This design was run with a modified .lib file in place of the original IHP SG13G2 PDK's. Gate delays, capacitances and power were changed (see the excerpt below), so these are not the results of the original IHP SG13G2. The PDK's .lef, .gds and wire RC files are unchanged.

`config.mk`:
```
export PLATFORM = ihp-sg13g2
export DESIGN_NAME = house_score_sequencer_flat
export DESIGN_NICKNAME = d
export VERILOG_FILES = /design/src/rtl/house_score_sequencer_if.sv /design/src/rtl/house_score_sequencer.sv /design/src/flat_wrapper.sv
export SDC_FILE = /design/constraint.sdc
export NUM_CORES = 1
export LEC_CHECK = 0
export ABC_AREA = 1
export BUFFER_PORTS_ARGS = -buffer_cell sg13g2_buf_2
export CAP_MARGIN = 5
export CORE_ASPECT_RATIO = 0.8
export CORE_MARGIN = 24
export CORE_UTILIZATION = 40
export CTS_CLUSTER_DIAMETER = 200
export DETAILED_ROUTE_END_ITERATION = 8
export LIB_FILES = /design/modified/sg13g2_stdcell_typ_1p20V_25C.lib
export PLACE_DENSITY_LB_ADDON = 0.05
export SLEW_MARGIN = 0
export SYNTH_ARGS = -nofsm -noshare
export SYNTH_HDL_FRONTEND = slang
export SYNTH_SLANG_ARGS = --single-unit
```
`constraint.sdc`:
```
create_clock -name clk -period 1.48 [get_ports clk]
set_input_delay 0.148 -clock clk [delete_from_list [all_inputs] [get_ports clk]]
set_output_delay 0.148 -clock clk [all_outputs]
set_load 0.03 [all_outputs]
```
`src/rtl/house_score_sequencer_if.sv`:
```
// Score-sequencer bus: start handshake, the four house scores, status, ranking and the digit read port.
interface house_score_sequencer_if #(
  parameter int SCORE_W = 20
);
  logic               start;
  logic [SCORE_W-1:0] g_score;
  logic [SCORE_W-1:0] s_score;
  logic [SCORE_W-1:0] r_score;
  logic [SCORE_W-1:0] h_score;
  logic               busy;
  logic               done;
  logic               ready;
  logic [7:0]         rank_order;
  logic [1:0]         rd_house;
  logic [2:0]         rd_digit;
  logic [3:0]         rd_bcd;

  modport master (
    output start, g_score, s_score, r_score, h_score, rd_house, rd_digit,
    input  busy, done, ready, rank_order, rd_bcd
  );

  modport slave (
    input  start, g_score, s_score, r_score, h_score, rd_house, rd_digit,
    output busy, done, ready, rank_order, rd_bcd
  );
endinterface

```
`src/rtl/house_score_sequencer.sv`:
```
// Latches four house scores, converts each to BCD with a serial double-dabble, ranks them and serves digits.
// Optional macro LEADING_ZERO_BLANK_EN: leading zero digits read back as 4'hF (blank glyph).
module house_score_sequencer #(
  parameter int SCORE_W = 20,
  parameter int DIGITS  = 6,
  parameter int SAT_MAX = 999999
) (
  input  logic                 clk,
  input  logic                 resetn,
  house_score_sequencer_if.slave bus
);

  localparam int DDW = 4 * DIGITS + SCORE_W;
  localparam int CW  = $clog2(SCORE_W);
  localparam logic [SCORE_W-1:0] SAT_V = SCORE_W'(SAT_MAX);

  typedef enum logic [2:0] {IDLE, LOAD, CONVERT, STORE, RANK, DONE} state_t;

  state_t             state_q;
  logic               busy_q;
  logic               done_q;
  logic               ready_q;
  logic [7:0]         rankOrder_q;
  logic [3:0]         rdBcd_q;
  logic [SCORE_W-1:0] score_q [4];
  logic [DDW-1:0]     dd_q;
  logic [DDW-1:0]     ddAdj;
  logic [DDW-1:0]     ddNext;
  logic [CW-1:0]      bitCnt_q;
  logic [1:0]         house_q;
  logic [2:0]         rankStep_q;
  logic [1:0]         rkId_q [4];
  logic [1:0]         rkIdSw [4];
  logic [SCORE_W-1:0] rkScore_q [4];
  logic [SCORE_W-1:0] rkScoreSw [4];
  logic [1:0]         idxA;
  logic [1:0]         idxB;
  logic [3:0]         digit_q [4][DIGITS];
  logic [2:0]         rdIdx;
  logic [3:0]         rdVal;

  function automatic logic [SCORE_W-1:0] clampScore(input logic [SCORE_W-1:0] s);
    return (s > SAT_V) ? SAT_V : s;
  endfunction

  always_comb begin
    ddAdj = dd_q;
    for (int i = 0; i < DIGITS; i++) begin
      if (dd_q[SCORE_W+4*i +: 4] >= 4'd5) begin
        ddAdj[SCORE_W+4*i +: 4] = dd_q[SCORE_W+4*i +: 4] + 4'd3;
      end
    end
    ddNext = {ddAdj[DDW-2:0], 1'b0};
  end

  // One compare-swap of the ranking network per cycle; equal scores order by lower house id.
  always_comb begin
    idxA = 2'd1;
    idxB = 2'd2;
    case (rankStep_q)
      3'd0:    begin idxA = 2'd0; idxB = 2'd1; end
      3'd1:    begin idxA = 2'd2; idxB = 2'd3; end
      3'd2:    begin idxA = 2'd0; idxB = 2'd2; end
      3'd3:    begin idxA = 2'd1; idxB = 2'd3; end
      default: begin idxA = 2'd1; idxB = 2'd2; end
    endcase
    rkIdSw    = rkId_q;
    rkScoreSw = rkScore_q;
    if ((rkScore_q[idxB] > rkScore_q[idxA]) ||
        ((rkScore_q[idxB] == rkScore_q[idxA]) && (rkId_q[idxB] < rkId_q[idxA]))) begin
      rkIdSw[idxA]    = rkId_q[idxB];
      rkIdSw[idxB]    = rkId_q[idxA];
      rkScoreSw[idxA] = rkScore_q[idxB];
      rkScoreSw[idxB] = rkScore_q[idxA];
    end
  end

  always_comb begin
    rdIdx = '0;
    rdVal = '0;
    if ((bus.rd_digit >= 3'd1) && (bus.rd_digit <= 3'd6)) begin
      rdIdx = bus.rd_digit - 3'd1;
      rdVal = digit_q[bus.rd_house][rdIdx];
`ifdef LEADING_ZERO_BLANK_EN
      begin
        logic aboveNz;
        aboveNz = 1'b0;
        for (int k = 0; k < DIGITS; k++) begin
          if ((k >= int'(rdIdx)) && (digit_q[bus.rd_house][k] != 4'd0)) aboveNz = 1'b1;
        end
        if ((rdIdx != 3'd0) && !aboveNz) rdVal = 4'hF;
      end
`endif
    end
  end

  always_ff @(posedge clk or negedge resetn) begin
    if (!resetn) begin
      state_q     <= IDLE;
      busy_q      <= 1'b0;
      done_q      <= 1'b0;
      ready_q     <= 1'b0;
      rankOrder_q <= 8'b00_01_10_11;
      rdBcd_q     <= '0;
      dd_q        <= '0;
      bitCnt_q    <= '0;
      house_q     <= '0;
      rankStep_q  <= '0;
      for (int h = 0; h < 4; h++) begin
        score_q[h]   <= '0;
        rkScore_q[h] <= '0;
        rkId_q[h]    <= 2'(h);
        for (int d = 0; d < DIGITS; d++) digit_q[h][d] <= '0;
      end
    end else begin
      done_q  <= 1'b0;
      rdBcd_q <= rdVal;
      case (state_q)
        IDLE, DONE: begin
          if (bus.start) begin
            state_q <= LOAD;
            busy_q  <= 1'b1;
            ready_q <= 1'b0;
          end
        end
        LOAD: begin
          score_q[0]   <= clampScore(bus.g_score);
          score_q[1]   <= clampScore(bus.s_score);
          score_q[2]   <= clampScore(bus.r_score);
          score_q[3]   <= clampScore(bus.h_score);
          rkScore_q[0] <= clampScore(bus.g_score);
          rkScore_q[1] <= clampScore(bus.s_score);
          rkScore_q[2] <= clampScore(bus.r_score);
          rkScore_q[3] <= clampScore(bus.h_score);
          for (int h = 0; h < 4; h++) rkId_q[h] <= 2'(h);
          dd_q     <= {{(4*DIGITS){1'b0}}, clampScore(bus.g_score)};
          house_q  <= '0;
          bitCnt_q <= '0;
          state_q  <= CONVERT;
        end
        CONVERT: begin
          dd_q     <= ddNext;
          bitCnt_q <= bitCnt_q + 1'b1;
          if (bitCnt_q == CW'(SCORE_W - 1)) begin
            bitCnt_q <= '0;
            state_q  <= STORE;
          end
        end
        STORE: begin
          for (int d = 0; d < DIGITS; d++) digit_q[house_q][d] <= dd_q[SCORE_W+4*d +: 4];
          if (house_q == 2'd3) begin
            rankStep_q <= '0;
            state_q    <= RANK;
          end else begin
            house_q <= house_q + 2'd1;
            dd_q    <= {{(4*DIGITS){1'b0}}, score_q[house_q + 2'd1]};
            state_q <= CONVERT;
          end
        end
        RANK: begin
          rkId_q     <= rkIdSw;
          rkScore_q  <= rkScoreSw;
          rankStep_q <= rankStep_q + 3'd1;
          if (rankStep_q == 3'd5) begin
            rankOrder_q <= {rkIdSw[0], rkIdSw[1], rkIdSw[2], rkIdSw[3]};
            ready_q     <= 1'b1;
            busy_q      <= 1'b0;
            done_q      <= 1'b1;
            state_q     <= DONE;
          end
        end
        default: state_q <= IDLE;
      endcase
    end
  end

  assign bus.busy       = busy_q;
  assign bus.done       = done_q;
  assign bus.ready      = ready_q;
  assign bus.rank_order = rankOrder_q;
  assign bus.rd_bcd     = rdBcd_q;

endmodule

```
`src/flat_wrapper.sv`:
```
// flat-port wrapper written by rule: the top's interface ports become plain ports
module house_score_sequencer_flat 
#(
  parameter int SCORE_W = 20,
  parameter int DIGITS  = 6,
  parameter int SAT_MAX = 999999
)
  (clk, resetn, bus_start, bus_g_score, bus_s_score, bus_r_score, bus_h_score, bus_rd_house, bus_rd_digit, bus_busy, bus_done, bus_ready, bus_rank_order, bus_rd_bcd);
  house_score_sequencer_if #(.SCORE_W(SCORE_W)) bus_i ();
  input  logic clk;
  input  logic resetn;
  input wire logic [$bits(bus_i.start)-1:0] bus_start;
  input wire logic [$bits(bus_i.g_score)-1:0] bus_g_score;
  input wire logic [$bits(bus_i.s_score)-1:0] bus_s_score;
  input wire logic [$bits(bus_i.r_score)-1:0] bus_r_score;
  input wire logic [$bits(bus_i.h_score)-1:0] bus_h_score;
  input wire logic [$bits(bus_i.rd_house)-1:0] bus_rd_house;
  input wire logic [$bits(bus_i.rd_digit)-1:0] bus_rd_digit;
  output wire logic [$bits(bus_i.busy)-1:0] bus_busy;
  output wire logic [$bits(bus_i.done)-1:0] bus_done;
  output wire logic [$bits(bus_i.ready)-1:0] bus_ready;
  output wire logic [$bits(bus_i.rank_order)-1:0] bus_rank_order;
  output wire logic [$bits(bus_i.rd_bcd)-1:0] bus_rd_bcd;
  assign bus_i.start = bus_start;
  assign bus_i.g_score = bus_g_score;
  assign bus_i.s_score = bus_s_score;
  assign bus_i.r_score = bus_r_score;
  assign bus_i.h_score = bus_h_score;
  assign bus_i.rd_house = bus_rd_house;
  assign bus_i.rd_digit = bus_rd_digit;
  assign bus_busy = bus_i.busy;
  assign bus_done = bus_i.done;
  assign bus_ready = bus_i.ready;
  assign bus_rank_order = bus_i.rank_order;
  assign bus_rd_bcd = bus_i.rd_bcd;
  house_score_sequencer #(.SCORE_W(SCORE_W), .DIGITS(DIGITS), .SAT_MAX(SAT_MAX)) u_core (.clk(clk), .resetn(resetn), .bus(bus_i));
endmodule
```
`ihp-sg13g2_excerpts/config.mk`:
```
# From ihp-sg13g2/config.mk (excerpt)
# A value set with ?= is a default, which the design's own settings replace.
export DONT_USE_CELLS += \
sg13g2_lgcp_1 \
sg13g2_sighold \
sg13g2_slgcp_1 \
sg13g2_dfrbp_2
export IO_PLACER_V ?= Metal2
export IO_PLACER_H ?= Metal3
export MIN_ROUTING_LAYER    ?= Metal2
export MAX_ROUTING_LAYER    ?= Metal5
```
`ihp-sg13g2_excerpts/tech.lef`:
```
# From ihp-sg13g2/lef/sg13g2_tech.lef (excerpt)
LAYER Metal2
  TYPE ROUTING ;
  DIRECTION VERTICAL ;
  PITCH 0.48 ;
  WIDTH 0.20 ;
END Metal2
LAYER Metal3
  TYPE ROUTING ;
  DIRECTION HORIZONTAL ;
  PITCH 0.42 ;
  WIDTH 0.20 ;
END Metal3
LAYER Metal4
  TYPE ROUTING ;
  DIRECTION VERTICAL ;
  PITCH 0.48 ;
  WIDTH 0.20 ;
END Metal4
LAYER Metal5
  TYPE ROUTING ;
  DIRECTION HORIZONTAL ;
  PITCH 0.42 ;
  WIDTH 0.20 ;
END Metal5
# From ihp-sg13g2/lef/sg13g2_stdcell.lef (excerpt)
SITE CoreSite
  CLASS CORE ;
  SIZE 0.48 BY 3.78 ;
END CoreSite
```
`ihp-sg13g2_excerpts/setRC.tcl`:
```
# From ihp-sg13g2/setRC.tcl (excerpt)
# kohm/um and pF/um, for estimates until the routed wires are extracted.
set_layer_rc -layer Metal2 -resistance 2.53519E-03 -capacitance 1.69121E-04
set_layer_rc -layer Metal3 -resistance 1.54329E-03 -capacitance 1.82832E-04
set_layer_rc -layer Metal4 -resistance 6.31424E-04 -capacitance 1.66454E-04
set_layer_rc -layer Metal5 -resistance 6.84051E-04 -capacitance 8.57431E-05
set_wire_rc -signal -resistance 2.07259E-03 -capacitance 1.73072E-04
set_wire_rc -clock -resistance 2.48603E-03 -capacitance 1.44812E-04
```
`ihp-sg13g2_excerpts/modified/cells.lib`:
```
/* modified .lib (not the original values) */
/* An excerpt, not the whole library; the values are the modified ones that the flow read. Cells:
   for some kinds of gate, the type with the most total area after synthesis. It also covers part of
   the worst setup path after synthesis. Some of that path's arcs have their delay table, with only
   the index points near the path's slews and loads. Of an arc's conditions, only those that set its
   delay on the path are kept. The other tables are samples, cut to their first index points. Other
   cells, attributes and tables are omitted. */
/* /design/modified/sg13g2_stdcell_typ_1p20V_25C.lib (modified) */
library (sg13g2_stdcell_typ_1p20V_25C) {
  delay_model : table_lookup;
  capacitive_load_unit (1,pf);
  leakage_power_unit : "1pW";
  time_unit : "1ns";
  voltage_unit : "1V";
  nom_voltage : 1.2;
  power_lut_template (POWER_7x7ds1) {
    variable_1 : input_transition_time;
    variable_2 : total_output_net_capacitance;
  }
  lu_table_template (TIMING_DELAY_7x7ds1) {
    variable_1 : input_net_transition;
    variable_2 : total_output_net_capacitance;
  }
  power_lut_template (passive_POWER_7x1ds1) {
    variable_1 : input_transition_time;
  }
  cell (sg13g2_a21o_2) {
    area : 14.5152;
    pin (X) {
      direction : "output";
      function : "((A1*A2)+B1)";
      timing () {
        related_pin : "A1";
        timing_sense : positive_unate;
        timing_type : combinational;
        when : "!B1";
        cell_fall (TIMING_DELAY_7x7ds1) {
          index_1 ("0.0186, 0.0966");
          index_2 ("0.001, 0.0468");
          values ( \
            "0.0604074, 0.100052", \
            "0.0763755, 0.11623" \
          );
        }
      }
    }
    pin (A1) {
      direction : "input";
      capacitance : 0.00414518;
    }
    pin (A2) {
      direction : "input";
      capacitance : 0.0041361;
    }
    pin (B1) {
      direction : "input";
      capacitance : 0.0039304;
    }
  }
  cell (sg13g2_a21oi_1) {
    area : 9.072;
    cell_leakage_power : 187.742;
    pin (Y) {
      direction : "output";
      function : "!((A1*A2)+B1)";
    }
    pin (A1) {
      direction : "input";
      capacitance : 0.00430991;
    }
    pin (A2) {
      direction : "input";
      capacitance : 0.00436077;
    }
    pin (B1) {
      direction : "input";
      capacitance : 0.00411595;
    }
  }
  cell (sg13g2_and4_1) {
    area : 14.5152;
    cell_leakage_power : 167.1;
    pin (X) {
      direction : "output";
      function : "(A*B*C*D)";
      timing () {
        related_pin : "A";
        timing_sense : positive_unate;
        timing_type : combinational;
        cell_rise (TIMING_DELAY_7x7ds1) {
          index_1 ("0.0186, 0.0966, 0.174");
          index_2 ("0.001, 0.0234");
          values ( \
            "0.102405, 0.176985", \
            "0.129474, 0.204672", \
            "0.151583, 0.227605" \
          );
        }
      }
    }
    pin (A) {
      direction : "input";
      capacitance : 0.00239347;
    }
    pin (B) {
      direction : "input";
      capacitance : 0.00252075;
    }
    pin (C) {
      direction : "input";
      capacitance : 0.0025161;
    }
    pin (D) {
      direction : "input";
      capacitance : 0.00252414;
    }
  }
  cell (sg13g2_buf_1) {
    area : 7.2576;
    cell_leakage_power : 183.126;
    pin (X) {
      direction : "output";
      function : "A";
    }
    pin (A) {
      direction : "input";
      capacitance : 0.0024671;
    }
  }
  cell (sg13g2_buf_16) {
    area : 45.36;
    pin (X) {
      direction : "output";
      function : "A";
      timing () {
        related_pin : "A";
        timing_sense : positive_unate;
        timing_type : combinational;
        cell_rise (TIMING_DELAY_7x7ds1) {
          index_1 ("0.0186, 0.0966");
          index_2 ("0.001, 0.3744");
          values ( \
            "0.0430966, 0.100055", \
            "0.0720797, 0.129958" \
          );
        }
      }
    }
    pin (A) {
      direction : "input";
      capacitance : 0.0185844;
    }
  }
  cell (sg13g2_dfrbpq_1) {
    area : 48.9888;
    cell_leakage_power : 791.3;
    pin (Q) {
      direction : "output";
      function : "IQ";
      timing () {
        related_pin : "CLK";
        timing_sense : non_unate;
        timing_type : rising_edge;
        cell_rise (TIMING_DELAY_7x7ds1) {
          index_1 ("0.0186, 0.0966, 0.174");
          index_2 ("0.001, 0.0234");
          values ( \
            "0.121923, 0.172814", \
            "0.151229, 0.202568", \
            "0.171251, 0.222495" \
          );
        }
      }
    }
    pin (CLK) {
      direction : "input";
      capacitance : 0.00382216;
      internal_power () {
        rise_power (passive_POWER_7x1ds1) {
          index_1 ("0.0186, 0.0966");
          values ( \
            "0.0111573, 0.0107671" \
          );
        }
      }
    }
    pin (D) {
      direction : "input";
      capacitance : 0.00195908;
    }
    pin (RESET_B) {
      direction : "input";
      capacitance : 0.00701959;
    }
    ff (IQ,IQN) {
      clear : "RESET_B'";
      clocked_on : "CLK";
      next_state : "D";
    }
  }
  cell (sg13g2_inv_1) {
    area : 5.4432;
    cell_leakage_power : 116.556;
    pin (Y) {
      direction : "output";
      function : "!(A)";
    }
    pin (A) {
      direction : "input";
      capacitance : 0.00338359;
    }
  }
  cell (sg13g2_inv_8) {
    area : 18.144;
    pin (Y) {
      direction : "output";
      function : "!(A)";
      timing () {
        related_pin : "A";
        timing_sense : negative_unate;
        timing_type : combinational;
        cell_fall (TIMING_DELAY_7x7ds1) {
          index_1 ("0.0186, 0.0966");
          index_2 ("0.001, 0.1872");
          values ( \
            "0.0113153, 0.0513432", \
            "0.0220702, 0.0836991" \
          );
        }
      }
    }
    pin (A) {
      direction : "input";
      capacitance : 0.0264918;
    }
  }
  cell (sg13g2_mux2_1) {
    area : 18.144;
    cell_leakage_power : 298.07;
    pin (X) {
      direction : "output";
      function : "(!S*A0)+(S*A1)";
      timing () {
        related_pin : "A0";
        timing_sense : positive_unate;
        timing_type : combinational;
        cell_rise (TIMING_DELAY_7x7ds1) {
          index_1 ("0.0186, 0.0966");
          index_2 ("0.001, 0.0234, 0.039");
          values ( \
            "0.0419918, 0.0795274, 0.103121", \
            "0.0608677, 0.0985802, 0.122225" \
          );
        }
      }
    }
    pin (A0) {
      direction : "input";
      capacitance : 0.00400399;
    }
    pin (A1) {
      direction : "input";
      capacitance : 0.00415384;
    }
    pin (S) {
      direction : "input";
      capacitance : 0.00727245;
    }
  }
  cell (sg13g2_nand2_1) {
    area : 7.2576;
    cell_leakage_power : 140.555;
    pin (Y) {
      direction : "output";
      function : "!(A*B)";
      internal_power () {
        related_pin : "B";
        rise_power (POWER_7x7ds1) {
          index_1 ("0.0186, 0.0966, 0.174");
          index_2 ("0.001, 0.0234, 0.039");
          values ( \
            "0.00234014, 0.00251714, 0.00248753", \
            "0.00215713, 0.00235383, 0.00236007", \
            "0.0022967, 0.00227985, 0.00232437" \
          );
        }
      }
    }
    pin (A) {
      direction : "input";
      capacitance : 0.00314566;
    }
    pin (B) {
      direction : "input";
      capacitance : 0.00324615;
    }
  }
  cell (sg13g2_nand3_1) {
    area : 9.072;
    pin (Y) {
      direction : "output";
      function : "!(A*B*C)";
      timing () {
        related_pin : "C";
        timing_sense : negative_unate;
        timing_type : combinational;
        cell_rise (TIMING_DELAY_7x7ds1) {
          index_1 ("0.0186, 0.0966");
          index_2 ("0.001, 0.0234, 0.039");
          values ( \
            "0.0172626, 0.0527418, 0.0766926", \
            "0.0339645, 0.0767756, 0.101225" \
          );
        }
      }
    }
    pin (A) {
      direction : "input";
      capacitance : 0.00313895;
    }
    pin (B) {
      direction : "input";
      capacitance : 0.00328034;
    }
    pin (C) {
      direction : "input";
      capacitance : 0.0032473;
    }
  }
  cell (sg13g2_nor2_1) {
    area : 7.2576;
    cell_leakage_power : 97.0205;
    pin (Y) {
      direction : "output";
      function : "!(A+B)";
      timing () {
        related_pin : "B";
        timing_sense : negative_unate;
        timing_type : combinational;
        cell_rise (TIMING_DELAY_7x7ds1) {
          index_1 ("0.0186, 0.0966, 0.174");
          index_2 ("0.001, 0.0234");
          values ( \
            "0.019494, 0.0923362", \
            "0.0320751, 0.111753", \
            "0.0388708, 0.130047" \
          );
        }
      }
    }
    pin (A) {
      direction : "input";
      capacitance : 0.00456102;
    }
    pin (B) {
      direction : "input";
      capacitance : 0.00437859;
    }
  }
  cell (sg13g2_o21ai_1) {
    area : 9.072;
    cell_leakage_power : 151.968;
    pin (Y) {
      direction : "output";
      function : "!((A1+A2)*B1)";
      timing () {
        related_pin : "A2";
        timing_sense : negative_unate;
        timing_type : combinational;
        cell_rise (TIMING_DELAY_7x7ds1) {
          index_1 ("0.0186, 0.0966");
          index_2 ("0.001, 0.0234, 0.039");
          values ( \
            "0.0409387, 0.151455, 0.226615", \
            "0.0615282, 0.176394, 0.251801" \
          );
        }
      }
      internal_power () {
        related_pin : "B1";
        rise_power (POWER_7x7ds1) {
          index_1 ("0.0186, 0.0966, 0.174");
          index_2 ("0.001, 0.0234, 0.039");
          values ( \
            "0.00253743, 0.0033069, 0.00329548", \
            "0.00230764, 0.00295326, 0.00301165", \
            "0.0025298, 0.00273652, 0.00294082" \
          );
        }
      }
    }
    pin (A1) {
      direction : "input";
      capacitance : 0.00330412;
    }
    pin (A2) {
      direction : "input";
      capacitance : 0.00327379;
    }
    pin (B1) {
      direction : "input";
      capacitance : 0.00314544;
    }
  }
  cell (sg13g2_xnor2_1) {
    area : 14.5152;
    cell_leakage_power : 294.098;
    pin (Y) {
      direction : "output";
      function : "!(A^B)";
      timing () {
        related_pin : "A";
        timing_sense : non_unate;
        timing_type : combinational;
        cell_rise (TIMING_DELAY_7x7ds1) {
          index_1 ("0.0186, 0.0966");
          index_2 ("0.001, 0.0234, 0.039");
          values ( \
            "0.0293739, 0.100664, 0.149227", \
            "0.0442464, 0.118035, 0.166795" \
          );
        }
      }
    }
    pin (A) {
      direction : "input";
      capacitance : 0.00545314;
    }
    pin (B) {
      direction : "input";
      capacitance : 0.00493566;
    }
  }
}
```
# results with the modified .lib
Cells and area after synthesis, for the excerpt's cell types
{"lib_cell": "dfrbpq_1", "count": 336, "area_um2": 16460.2}
{"lib_cell": "nand2_1", "count": 640, "area_um2": 4644.9}
{"lib_cell": "o21ai_1", "count": 307, "area_um2": 2785.1}
{"lib_cell": "nand3_1", "count": 246, "area_um2": 2231.7}
{"lib_cell": "a21oi_1", "count": 130, "area_um2": 1179.4}
{"lib_cell": "inv_1", "count": 184, "area_um2": 1001.5}
{"lib_cell": "nor2_1", "count": 138, "area_um2": 1001.5}
{"lib_cell": "buf_1", "count": 128, "area_um2": 929.0}
{"lib_cell": "buf_16", "count": 11, "area_um2": 499.0}
{"lib_cell": "mux2_1", "count": 22, "area_um2": 399.2}
{"lib_cell": "xnor2_1", "count": 9, "area_um2": 130.6}
{"lib_cell": "inv_8", "count": 2, "area_um2": 36.3}
{"lib_cell": "a21o_2", "count": 1, "area_um2": 14.5}
{"lib_cell": "and4_1", "count": 1, "area_um2": 14.5}
{"lib_cell": "other types (19)", "count": 382, "area_um2": 4458.5}
{"lib_cell": "all cells", "count": 2537, "area_um2": 35785.9}

Cell delays on the worst setup path before layout
OpenSTA, ideal clock, no wires.
{"block": "synth_path_start", "path_type": "register to register", "launch_clock_arrival_ns": 0.0000}
{"lib_cell": "dfrbpq_1", "arc": "CLK->Q", "edges": "rise->rise", "in_slew_ns": 0.0000, "output_load_pF": 0.0189, "cell_delay_ns": 0.1555, "t_out_ns": 0.1555}
{"lib_cell": "buf_16", "arc": "A->X", "edges": "rise->rise", "in_slew_ns": 0.0670, "output_load_pF": 0.0588, "cell_delay_ns": 0.0700, "t_out_ns": 0.2255}
{"lib_cell": "inv_8", "arc": "A->Y", "edges": "rise->fall", "in_slew_ns": 0.0235, "output_load_pF": 0.0226, "cell_delay_ns": 0.0168, "t_out_ns": 0.2423}
{"lib_cell": "nand2_2", "arc": "A->Y", "edges": "fall->rise", "in_slew_ns": 0.0113, "output_load_pF": 0.0095, "cell_delay_ns": 0.0168, "t_out_ns": 0.2591}
{"lib_cell": "buf_8", "arc": "A->X", "edges": "rise->rise", "in_slew_ns": 0.0180, "output_load_pF": 0.0350, "cell_delay_ns": 0.0530, "t_out_ns": 0.3121}
{"lib_cell": "nand2_2", "arc": "A->Y", "edges": "rise->fall", "in_slew_ns": 0.0237, "output_load_pF": 0.0092, "cell_delay_ns": 0.0260, "t_out_ns": 0.3382}
{"lib_cell": "buf_8", "arc": "A->X", "edges": "fall->fall", "in_slew_ns": 0.0222, "output_load_pF": 0.0520, "cell_delay_ns": 0.0637, "t_out_ns": 0.4019}
{"lib_cell": "buf_16", "arc": "A->X", "edges": "fall->fall", "in_slew_ns": 0.0269, "output_load_pF": 0.0462, "cell_delay_ns": 0.0578, "t_out_ns": 0.4597}
{"lib_cell": "buf_16", "arc": "A->X", "edges": "fall->fall", "in_slew_ns": 0.0191, "output_load_pF": 0.0360, "cell_delay_ns": 0.0536, "t_out_ns": 0.5133}
{"lib_cell": "nand2_1", "arc": "A->Y", "edges": "fall->rise", "in_slew_ns": 0.0175, "output_load_pF": 0.0032, "cell_delay_ns": 0.0158, "t_out_ns": 0.5292}
{"lib_cell": "o21ai_1", "arc": "B1->Y", "edges": "rise->fall", "in_slew_ns": 0.0167, "output_load_pF": 0.0085, "cell_delay_ns": 0.0433, "t_out_ns": 0.5724}
{"lib_cell": "a21o_2", "arc": "A1->X", "edges": "fall->fall", "in_slew_ns": 0.0487, "output_load_pF": 0.0124, "cell_delay_ns": 0.0765, "t_out_ns": 0.6489}
{"lib_cell": "o21ai_1", "arc": "A2->Y", "edges": "fall->rise", "in_slew_ns": 0.0232, "output_load_pF": 0.0034, "cell_delay_ns": 0.0542, "t_out_ns": 0.7030}
{"lib_cell": "nand2b_1", "arc": "B->Y", "edges": "rise->fall", "in_slew_ns": 0.0499, "output_load_pF": 0.0043, "cell_delay_ns": 0.0340, "t_out_ns": 0.7370}
{"lib_cell": "nor2_1", "arc": "B->Y", "edges": "fall->rise", "in_slew_ns": 0.0234, "output_load_pF": 0.0032, "cell_delay_ns": 0.0273, "t_out_ns": 0.7643}
{"lib_cell": "nand4_1", "arc": "A->Y", "edges": "rise->fall", "in_slew_ns": 0.0255, "output_load_pF": 0.0039, "cell_delay_ns": 0.0453, "t_out_ns": 0.8097}
{"lib_cell": "buf_4", "arc": "A->X", "edges": "fall->fall", "in_slew_ns": 0.0452, "output_load_pF": 0.0165, "cell_delay_ns": 0.0662, "t_out_ns": 0.8759}
{"lib_cell": "nand3_1", "arc": "C->Y", "edges": "fall->rise", "in_slew_ns": 0.0219, "output_load_pF": 0.0062, "cell_delay_ns": 0.0263, "t_out_ns": 0.9021}
{"lib_cell": "nand2_2", "arc": "A->Y", "edges": "rise->fall", "in_slew_ns": 0.0249, "output_load_pF": 0.0092, "cell_delay_ns": 0.0263, "t_out_ns": 0.9284}
{"lib_cell": "buf_8", "arc": "A->X", "edges": "fall->fall", "in_slew_ns": 0.0256, "output_load_pF": 0.0274, "cell_delay_ns": 0.0583, "t_out_ns": 0.9867}
{"lib_cell": "nand2_2", "arc": "A->Y", "edges": "fall->rise", "in_slew_ns": 0.0201, "output_load_pF": 0.0190, "cell_delay_ns": 0.0258, "t_out_ns": 1.0125}
{"lib_cell": "buf_8", "arc": "A->X", "edges": "rise->rise", "in_slew_ns": 0.0296, "output_load_pF": 0.0620, "cell_delay_ns": 0.0655, "t_out_ns": 1.0781}
{"lib_cell": "nand2_2", "arc": "A->Y", "edges": "rise->fall", "in_slew_ns": 0.0341, "output_load_pF": 0.0031, "cell_delay_ns": 0.0202, "t_out_ns": 1.0982}
{"lib_cell": "nand2_1", "arc": "A->Y", "edges": "fall->rise", "in_slew_ns": 0.0149, "output_load_pF": 0.0020, "cell_delay_ns": 0.0134, "t_out_ns": 1.1117}
{"block": "synth_path_end", "arrival_time_ns": 1.1117, "required_ns": 1.3915, "path_slack_ns": 0.2798}

# results with the modified .lib
==> results by group <==
Synth
  – Mapped Cells: 2537
  – Distinct cells, synth: 33
  – Post-synth top area share: 0.4600
  – Most common cell in the synthesized netlist: nand2_1
  – Synth top area cells: dfrbpq_1 46%, nand2_1 13%, o21ai_1 7.8%
  – Yosys reg bits: 336
  – Avg Inst Size Synth: 14.11 um2
  – Yosys warns: 1
  – Post-synthesis instance area: 35790 um2
  – Syn Nets: 2625
  – Commonest cells in the netlist: 640 x nand2_1, 336 x dfrbpq_1, 307 x o21ai_1
  – Sequential element share of the synthesized area: 0.4600
  – Post-synth top area cell: dfrbpq_1
  – Synth Flop Type: dfrbpq_1

Global route
  – Initial antenna violation count: 0
  – Gr ovfl total: 0
  – First-pass GRT wire length: 139700 um
  – Largest net degree at the start of global routing: 9
  – GRT Total Usage: 0.1013
  – Vias in the first global route: 18.88k

Job
  – Max-cap violations: 0

Floorplan
  – Chip height: 315.5 um
  – Die area: 120700 um2
  – Io pins: 103
  – Rows: 70
  – Starting Density: 0.4048
  – N_taps: 0
  – Die X: 382.4 um
  – Core region area: 88400 um2

Final layout
  – Final instance area: 40220 um2
  – Sequential cell area: 16460 um2
  – Nets: 2951
  – Final Non-Filler Cells: 2867
  – Layout cell share with drive strength beyond 1: 0.1315
  – Filler Cell Count: 5481
  – Ant. Diodes: 0
  – P&R area growth vs syn: 12.39%
  – Finished Core Util: 0.4550
  – Multi-input gate area: 15930 um2

Worst setup path
  – Crit Path Max Fanout: 8
  – Critical Path Source Type: flop
  – R2R setup slack: 0.06 ns
  – Worst Setup End Kind: flop
  – Critical Path RT: 1.62 ns
  – Critical path class: reg2reg
  – Crit path DAT: 1.56 ns

Routing
  – DR iter-0 viols: 774
  – Drt via density: 6.254
  – Metal2 Wirelength: 42650 um
  – Routed len/inst: 33.21 um
  – Metal4 wirelength from detailed routing: 2087 um
  – Drt first pass iters: 5
  – DRT antenna net count: 0
  – Aggregate routed wire length: 95210 um
  – Residual DRC count: 0
  – Metal3 wire length: 50450 um
  – DR vias: 17.93k

Clock tree
  – CTS Sinks: 336
  – Clock Tree Buf Depth: 3
  – H-tree depth: 3
  – Num CTS Buffers: 51
  – Clock transition at path regs: 0.02 ns
  – CTS tree: done
  – Clock Latency Late Sink: 0.23 ns
  – Root Buffer: buf_16

Power
  – Leak: 3778 nW
  – Worst VDD drop: 22.80 mV
  – Power density cells: 676.2 nW/um2

Timing
  – Peak Freq: 701.9 MHz
  – Final Hold Violating Endpoints: 0
  – Hold slack: 0.06422 ns
  – Final period utilization: 0.9626
  – Slew Limit Fails: 0
  – Final setup viols: 0
  – Slew HR: 0.8626
  – Final clock skew: 0.01223 ns
  – Worst slew pin tran: 0.3445 ns
  – Fin crit period: 1.425 ns
  – Pins over their fanout limit: 0

Placement
  – HPWL after detailed placement: 77190 um
  – RePlAce Congestion: 0.5186
  – Placed cell area: 37420 um2
  – Cell count after placement: 2795
  – Port buffer count: 102

Hold path
  – Worst Hold Class: in2reg

Outcome
  – Status: finished clean
[path summary, 6_finish.rpt]
check                      cells after the start                             start                               end
max reg2reg                                   19  u_core.rankStep_q[0]$_DFFE_PN0P_  u_core.rkScore_q[76]$_DFFE_PN0P_
max in group asynchronous                      4                            resetn  u_core.rkScore_q[70]$_DFFE_PN0P_
max                                           19  u_core.rankStep_q[0]$_DFFE_PN0P_  u_core.rkScore_q[76]$_DFFE_PN0P_
min                                            3                   bus_g_score[11]    u_core.score_q[71]$_DFFE_PN0P_
min reg2reg                                    2      u_core.rkId_q[1]$_DFFE_PN1P_      u_core.rkId_q[1]$_DFFE_PN1P_
min in group asynchronous                      2                            resetn    u_core.digit_q[26]$_DFFE_PN0P_
[worst max-delay path, cell delays in order, from the launching register on]
cell	delay, ns
dfrbpq_2	0.17
buf_2	0.09
nand2_2	0.04
nand2_2	0.08
buf_8	0.09
nand2_1	0.02
nand3_1	0.07
nand2_2	0.03
nand2b_1	0.06
nand2_1	0.05
nor2_1	0.04
nand2_1	0.04
nor2_2	0.05
nand4_1	0.10
buf_2	0.10
nand4_1	0.05
nand2_2	0.09
buf_4	0.09
nand2_1	0.02
nand2_1	0.03
[where the power goes]
part           switching [mW]  internal (mW)
clock network            3.40           7.81
logic                    1.23          0.946
registers               0.375           13.4
[metal layers]
metal / share of wire / track usage
Metal5: 0.00013 / 0
Metal4: 0.022 / 0.002045
Metal3: 0.53 / 0.1957
Metal2: 0.45 / 0.2077
[per-stage QoR]
step	setup TNS, ns	setup WS (ns)	power [mW]
finish	0	0.05532	27.20
floorplan	0	0.2798	15.16
CTS	0	0.001160	27.20
global route	-0.00006373	-0.00006373	27.83
global placement	0	0.04095	16.00
detailed placement	0	0.006650	16.02
[cell usage in the layout, fill, tap and decap left out, drive strengths merged]
master       count
a21oi          134
a221oi          27
nand2b          88
and4             1
o21ai          307
nor2           151
nand4            9
nand2          729
mux2            22
nor2b           27
nand3          246
a21o            14
nor4             6
dfrbpq         336
xnor2            9
nor3            16
inv            193
buf            516
nand3b           1
a22oi           34
dlygate4sd3      1
[timing repair]
action,4_1_cts,5_1_grt
setup buffers,0,14
setup endpoints to repair,0,74
hold buffers,1,0
hold endpoints to repair,1,0
resized for setup,0,13
[area by class of cell]
cell class / count / area share
clock buffer: 57 / 0.06428
sequential: 336 / 0.4093
multi-input combinational: 1821 / 0.3960
timing repair buffer: 460 / 0.1032
inverter: 193 / 0.02725
[cell families (layout without fill, tap and decap cells)]
kind of cell | after synthesis | count (layout) | share of synthesized area
flip-flops | 336 | 336 | 0.4600
multiplexers | 22 | 22 | 0.01115
AO/OA/AOI/OAI | 516 | 516 | 0.1387
AND/OR/NAND/NOR | 1274 | 1274 | 0.2916
XOR/XNOR | 9 | 9 | 0.003651
buffers and inverters | 380 | 710 | 0.09496
[state kept, by name, summed over array words and instances (netlist names), 4 cells and up]
name and cells:
u_core.digit_q 96, u_core.dd_q 44, u_core.bus.rd_bcd 4, u_core.bus.rank_order 8
u_core.score_q 80, u_core.bitCnt_q 5, u_core.rkId_q 8, u_core.rkScore_q 80
Note: power is estimated with default switching activity, not from simulation.
